<file path="config.mk">
export PLATFORM = ihp-sg13g2
export DESIGN_NAME = seven_seg_capture
export DESIGN_NICKNAME = d
export VERILOG_FILES = /design/src/rtl/seven_seg_capture.sv
export SDC_FILE = /design/constraint.sdc
export NUM_CORES = 1
export LEC_CHECK = 0
export BUFFER_PORTS_ARGS = -buffer_cell sg13g2_buf_2
export CORE_MARGIN = 25
export CORE_UTILIZATION = 55
export DETAILED_ROUTE_END_ITERATION = 10
export PLACE_DENSITY = 0.88
export SLEW_MARGIN = 20
export SYNTH_ARGS = -nofsm -noshare
export SYNTH_HDL_FRONTEND = slang
export SYNTH_SLANG_ARGS = --single-unit
</file>
<file path="constraint.sdc">
create_clock -name clk -period 4.4 [get_ports clk]
set_input_delay 0.22 -clock clk [delete_from_list [all_inputs] [get_ports clk]]
set_output_delay 0.22 -clock clk [all_outputs]
set_load 0.03 [all_outputs]
</file>
<file path="src/rtl/seven_seg_capture.sv">
// Captures the value shown on a multiplexed, active-low seven-segment display
// by sampling the segment/anode lines and decoding each digit once it settles.
module seven_seg_capture #(
  parameter int NUM_DIGITS    = 4,
  parameter int STABLE_CYCLES = 4
) (
  input  logic                    clk,
  input  logic                    rst_n,
  input  logic [7:0]              seg,
  input  logic [NUM_DIGITS-1:0]   an,
  input  logic                    clear,
  output logic [4*NUM_DIGITS-1:0] digits,
  output logic [NUM_DIGITS-1:0]   dp,
  output logic [NUM_DIGITS-1:0]   valid,
  output logic                    err_pulse,
  output logic [7:0]              err_count,
  output logic                    frame_done
);

  localparam int SW = 8 + NUM_DIGITS;
  localparam logic [0:0] SETTLE = 1'b0;
  localparam logic [0:0] HOLD   = 1'b1;
  localparam logic [7:0] CNT_MAX = 8'(STABLE_CYCLES - 1);

  logic [SW-1:0]         sample;
  logic [SW-1:0]         sample_in;
  logic [7:0]            sample_seg;
  logic [NUM_DIGITS-1:0] sample_an;
  logic [NUM_DIGITS-1:0] an_low;
  logic [NUM_DIGITS-1:0] seen;
  logic [NUM_DIGITS-1:0] seen_next;
  logic [7:0]            stable_cnt;
  logic [7:0]            cnt_next;
  logic [0:0]            state;
  logic                  changed;
  logic                  one_digit;
  logic                  capture;
  logic                  code_ok;
  logic [3:0]            code;
  int                    digit_idx;

  assign sample_in  = {seg, an};
  assign sample_seg = sample[SW-1 -: 8];
  assign sample_an  = sample[NUM_DIGITS-1:0];
  assign an_low     = ~sample_an;
  assign seen_next  = seen | an_low;

  // The counter compares the incoming sample with the registered one, so a
  // pattern held for STABLE_CYCLES edges is captured on the last of them.
  assign changed  = (sample_in != sample);
  assign cnt_next = changed ? 8'd0 :
                    (stable_cnt >= CNT_MAX) ? CNT_MAX : stable_cnt + 8'd1;
  assign capture  = (state == SETTLE) && !changed && (cnt_next == CNT_MAX);

  // Blanked or ghosted anodes (none or several low) are ignored silently.
  assign one_digit = (an_low != '0) &&
                     ((an_low & (an_low - NUM_DIGITS'(1))) == '0);

  always_comb begin
    code_ok = 1'b1;
    code    = 4'hF;
    unique case (sample_seg[6:0])
      7'h40:   code = 4'h0;
      7'h79:   code = 4'h1;
      7'h24:   code = 4'h2;
      7'h30:   code = 4'h3;
      7'h19:   code = 4'h4;
      7'h12:   code = 4'h5;
      7'h02:   code = 4'h6;
      7'h78:   code = 4'h7;
      7'h00:   code = 4'h8;
      7'h18:   code = 4'h9;
      7'h7F:   code = 4'hF;
      default: code_ok = 1'b0;
    endcase
  end

  always_comb begin
    digit_idx = 0;
    for (int i = 0; i < NUM_DIGITS; i++) begin
      if (an_low[i]) digit_idx = i;
    end
  end

  always_ff @(posedge clk or negedge rst_n) begin
    if (!rst_n) begin
      sample     <= '0;
      stable_cnt <= 8'd0;
      state      <= SETTLE;
      digits     <= '1;
      dp         <= '0;
      valid      <= '0;
      seen       <= '0;
      err_count  <= 8'd0;
      err_pulse  <= 1'b0;
      frame_done <= 1'b0;
    end else begin
      sample     <= sample_in;
      err_pulse  <= 1'b0;
      frame_done <= 1'b0;
      if (clear) begin
        stable_cnt <= 8'd0;
        state      <= SETTLE;
        digits     <= '1;
        dp         <= '0;
        valid      <= '0;
        seen       <= '0;
        err_count  <= 8'd0;
      end else begin
        stable_cnt <= cnt_next;
        if (changed)      state <= SETTLE;
        else if (capture) state <= HOLD;
        if (capture && one_digit) begin
          if (code_ok) begin
            digits[4*digit_idx +: 4] <= code;
            dp[digit_idx]            <= ~sample_seg[7];
            valid[digit_idx]         <= 1'b1;
            // A completed frame restarts the seen mask on the same edge.
            if (&seen_next) begin
              frame_done <= 1'b1;
              seen       <= '0;
            end else begin
              seen <= seen_next;
            end
          end else begin
            valid[digit_idx] <= 1'b0;
            err_pulse        <= 1'b1;
            if (err_count != 8'hFF) err_count <= err_count + 8'd1;
          end
        end
      end
    end
  end

endmodule

</file>
# Yosys cells after proc, flatten, opt, wreduce, memory -nomap -nowiden
# Index checks and enable logic that the tools add are counted.
dict set report word_totals {
  reg_bits 59
}
dict set report op_classes {
  addsub 4
  magnitude_cmp 3
  eq_ne 14
  n_shift 2
  mux 39
  bitwise 8
  reduce_logical 17
}
# cell n
set ops {}
lappend ops {{32-bit two-way mux} 2}
lappend ops {{8-bit two-way mux} 7}
lappend ops {{16-bit two-way mux} 3}
lappend ops {{4-bit two-way mux} 10}
lappend ops {{4-bit case mux with 10 select lines} 1}
lappend ops {{32-bit negation with 33-bit output} 1}
lappend ops {{4-bit by 33-bit variable shift with 16-bit output, first input constant} 1}
lappend ops {{4-bit by 33-bit variable part select with 16-bit output} 1}
lappend ops {{32-bit by 1-bit greater-or-equal comparator with 1-bit output, second input constant} 1}
lappend ops {{32-bit by 4-bit less-than comparator with 1-bit output, second input constant} 1}
lappend ops {{7-bit equality test, second input constant} 4}
lappend ops {{7-bit by 5-bit equality test with 1-bit output, second input constant} 3}
lappend ops {{8-bit by 1-bit adder with 8-bit output, second input constant} 2}
lappend ops {{16-bit bitwise mux} 1}
lappend ops {{7-bit by 6-bit equality test with 1-bit output, second input constant} 2}
lappend ops {{1-bit two-way mux} 13}
lappend ops {{12-bit inequality test} 1}
lappend ops {{11-bit OR reduction} 1}
lappend ops {{4-bit AND} 2}
lappend ops {{8-bit by 2-bit equality test with 1-bit output, second input constant} 1}
lappend ops {{8-bit by 2-bit greater-or-equal comparator with 1-bit output, second input constant} 1}
lappend ops {{8-bit inequality test, second input constant} 1}
lappend ops {{4-bit NOT} 2}
lappend ops {{4-bit bitwise OR} 2}
lappend ops {{other kinds (16)} 23}

# Logic depth before layout (Yosys ltp)
dict set report logic_depth {
  word_depth 13
  ltp_mapped 9
}

# Worst setup path after synthesis
# OpenSTA, ideal clock, no wires.
dict set report synth_timing {
  path_type {register to register}
  from {reg sample[4]}
  to {reg err_count[3]}
  arrival_time_ps 1334
  slack_ps 2944
  path_stages_with_launch 10
  n_path_buf 3
  path_cell_list {dfrbpq_1 > buf_16 > and4_1 > or2_1 > a221oi_1 > nand4_1 > buf_4 > buf_16 > nor4_2 > mux2_1}
}
dict set report synth_via {
  elab_chain_len 7
}
# element line
set synth_lines {}
lappend synth_lines {{start, declared} 25} ;# logic [SW-1:0] sample;
lappend synth_lines {{start signal, assigned} 98} ;# sample <= sample_in;
lappend synth_lines {{12-bit inequality test} 50} ;# assign changed = (sample_in != sample);
lappend synth_lines {{8-bit two-way mux / 1-bit logical NOT (equally long branches)} {51, 53}}
lappend synth_lines {{8-bit by 2-bit equality test with 1-bit output / 1-bit logical AND (equally long branches)} 53} ;# assign capture = (state == SETTLE) && !changed && (cnt_next == CNT_MAX);
lappend synth_lines {{1-bit logical AND} 53}
lappend synth_lines {{1-bit logical AND} 113} ;# if (capture && one_digit) begin
lappend synth_lines {{2-bit nonzero test (no line)} -}
lappend synth_lines {{3-bit AND reduction (no line) (*)} -}
lappend synth_lines {{end signal, assigned} 128} ;# if (err_count != 8'hFF) err_count <= err_count + 8'd1;
lappend synth_lines {{end, declared} 16} ;# output logic [7:0] err_count,
# Every way passes the cells marked *; elsewhere a longest branch is shown, timed or not.
# A chain may end at the register's enable or synchronous reset.

# Worst setup path after layout
dict set report layout_timing {
  from {reg sample[7]}
  to {reg err_count[4]}
}
# The elaborated chain is that of the path after synthesis.

==> results.yml <==
critical_path:
  crit_fanout: 8
  crit_type: "reg -> reg"
  cp-start-kind: "flop"
  slowest_stage: "nand4_1"
  worstPathRequired_ns: 4.51
  crit_path_end_kind: "flop"
  cp_num_cells: 8
  timing.critical_path.mode_cell: "buf_1"
  arrival_ns: 2.08
  crit_chain: "buf_1 > nor4_1 > or2_1 > a221oi_1 > nand4_1 > buf_1 > nor3_1 > mux2_1"
  cpPeakStageDelay_ns: 0.42
  cp_top_family: "simple AND/OR/NAND/NOR gates"
  cp_num_buf_inv: 2
  r2r_cells: 8
place:
  placedCellCount: 344
  gp_congestion: 0.5160
  post-dp-hpwl_mm: 7.413
  port_buffers: 48
yosys:
  yosysWarnings: 1
  ys_types: 30
  synth-main-ff-cell: "dfrbpq_1"
  synth_area_leaders: "dfrbpq_1, mux2_1, o21ai_1"
  synth_top_area_frac: 0.5144
  avgSynthCellArea_um2: 17.53
  syn_inst: 288
  yosysTopAreaCell: "dfrbpq_1"
  yosys.cell_count.top_type: "dfrbpq_1"
  syn-num-nets: 303
  synth_area_um2: 5048
  ys_seq_area_frac: 0.5144
  yosys_register_bits: 53
  synthTopCellsByCount: "dfrbpq_1, inv_1, nor2_1"
floorplan:
  die_x_um: 145.8
  dieArea_um2: 21260
  taps: 0
  io_pins: 49
  core_area_um2: 8622
  initial_core_util: 0.5854
  rows: 24
  die_y_um: 145.8
run_status:
  outcome: "finished, final reports clean"
clock_network:
  post_cts_resized: 0
  cts_tree: "built"
  cts.sinks: 53
  cts_setup_buffers: 0
  clockBufferDepth: 2
  hold_buffers: 0
  cts_buffers: 9
  clk_latency_ns: 0.23
  clk_pin_slew_ns: 0.05
  root_buffer: "buf_4"
  htree_levels: 3
route:
  drt-pass1-iter-count: 4
  viasPerCell: 6.292
  dr_wl_metal3_mm: 4.136
  wire_per_inst_um: 26.03
  route.metal4.wl_um: 360
  vias: 2240
  routed_wl_mm: 9.267
  route.detailed.drc: 0
  postRouteAntennaNets: 0
  highest_layer: "Metal5"
  drt-metal2-wl_mm: 4.768
  drt_iter0_drc: 194
sta:
  fin_crit_sh: 0.4481
  fin_hold_ws_ns: 0.07991
  grt_setup_unrepaired: "no"
  fin_setup_tns_ns: 0
  drv_fanout: 0
  finalSetupViolCount: 0
  report.final.slew_viol_count: 0
  post-route-min-period_ns: 1.972
  hold_violations: 0
  tightestPinTransition_ns: 0.3987
  slew_headroom: 0.8410
  final.setup_skew_ns: 0.007072
  max_freq_mhz: 507.2
final_layout:
  layoutNonFillerInstCount: 356
  final_layout_size_suffix_gt1_frac: 0.1685
  n_fill_cell: 421
  antenna_cells: 0
  multi_input_area_um2: 2047
  register_area_um2: 2596
  nets: 370
  syn2layout_area_growth_pct: 9.849
global_route:
  antenna_found_initial: 0
  gr-usage-all-layers: 0.06175
  grt_overflow: 0
  grt_pass1_vias: 2264
  grt_max_degree: 9
  grt_pass1_wl_mm: 14.78
hold_path:
  min_path_cells: 1
  hold_path.class: "in -> reg"
power:
  power.density_nw_per_um2: 157.6
  p_leak_uw: 0.2213
  ir_drop_uv: 2135
flow_run:
  maxCapViolCount: 0
[state kept, by name, summed over array words and instances (netlist names)]
| name | count |
|---|---|
| valid | 4 |
| state | 1 |
| sample | 12 |
| dp | 4 |
| err_pulse | 1 |
| err_count | 8 |
| frame_done | 1 |
| stable_cnt | 2 |
| seen | 4 |
| digits | 16 |
[area by class of cell]
| cell class | instances | area share |
|---|---|---|
| clock inverter | 3 | 0.002945 |
| sequential | 53 | 0.4683 |
| inverter | 28 | 0.02749 |
| timing repair buffer | 71 | 0.1086 |
| clock buffer | 9 | 0.02356 |
| multi-input combinational | 192 | 0.3691 |
[through the flow]
stage	power [uW]	instance area, um^2	util	worst slack, ns
floorplan	692.1	5048	-	2.944
global placement	702.5	5398	0.6261	2.599
detailed placement	704.0	5398	0.6261	2.482
global route	900.3	5545	0.6431	2.262
finish	873.6	5545	0.6431	2.428
CTS	877.6	5545	0.6431	2.453
[path summary, 6_finish.rpt]
check	startpoint	endpoint	slack, ns
min in group asynchronous	rst_n	sample[7]	0.22
max reg2reg	sample[7]	err_count[4]	2.43
min	an[0]	sample[0]	0.08
max	sample[7]	err_count[4]	2.43
max in group asynchronous	rst_n	dp[2]	3.22
min reg2reg	seen[3]	seen[3]	0.31
[metal layers]
layer,up-vias,global-route usage
Metal5,-,0
Metal4,2,0.001920
Metal3,62,0.09200
Metal2,1014,0.1613
Metal1,1162,-
[cell usage in the layout (no fill, tap or decap)]
cell type	netlist	final
nor2b_1	16	16
nand4_1	9	9
buf_2	2	48
nor4_2	2	2
nor4_1	7	7
nand2_1	7	7
dfrbpq_1	53	53
o21ai_1	26	26
xor2_1	13	13
nor2_2	1	1
a21o_1	1	1
a22oi_1	2	2
nand2b_1	3	3
and4_1	6	6
buf_4	2	9
nor2_1	28	28
buf_1	6	23
or3_1	3	3
nand3_1	15	15
nand3b_1	3	3
a221oi_1	1	1
mux2_1	18	18
and2_1	3	3
or2_1	2	2
a21oi_1	13	13
nor3_1	10	10
and3_1	3	3
inv_1	28	31
[power breakdown]
part / total, uW / switching, uW / internal (uW)
combinational: 39.9 / 24.7 / 15.1
clock: 178 / 101 / 77.5
sequential: 655 / 5.28 / 650
total: 874 / 131 / 743
[kinds of logic after synthesis]
| logic type | share of synthesized area |
|---|---|
| AO/OA/AOI/OAI | 0.07978 |
| XOR/XNOR | 0.03738 |
| multiplexers | 0.06470 |
| buffers and inverters | 0.08016 |
| AND/OR/NAND/NOR | 0.2236 |
| flip-flops | 0.5144 |
(Power assumes the default switching activity.)
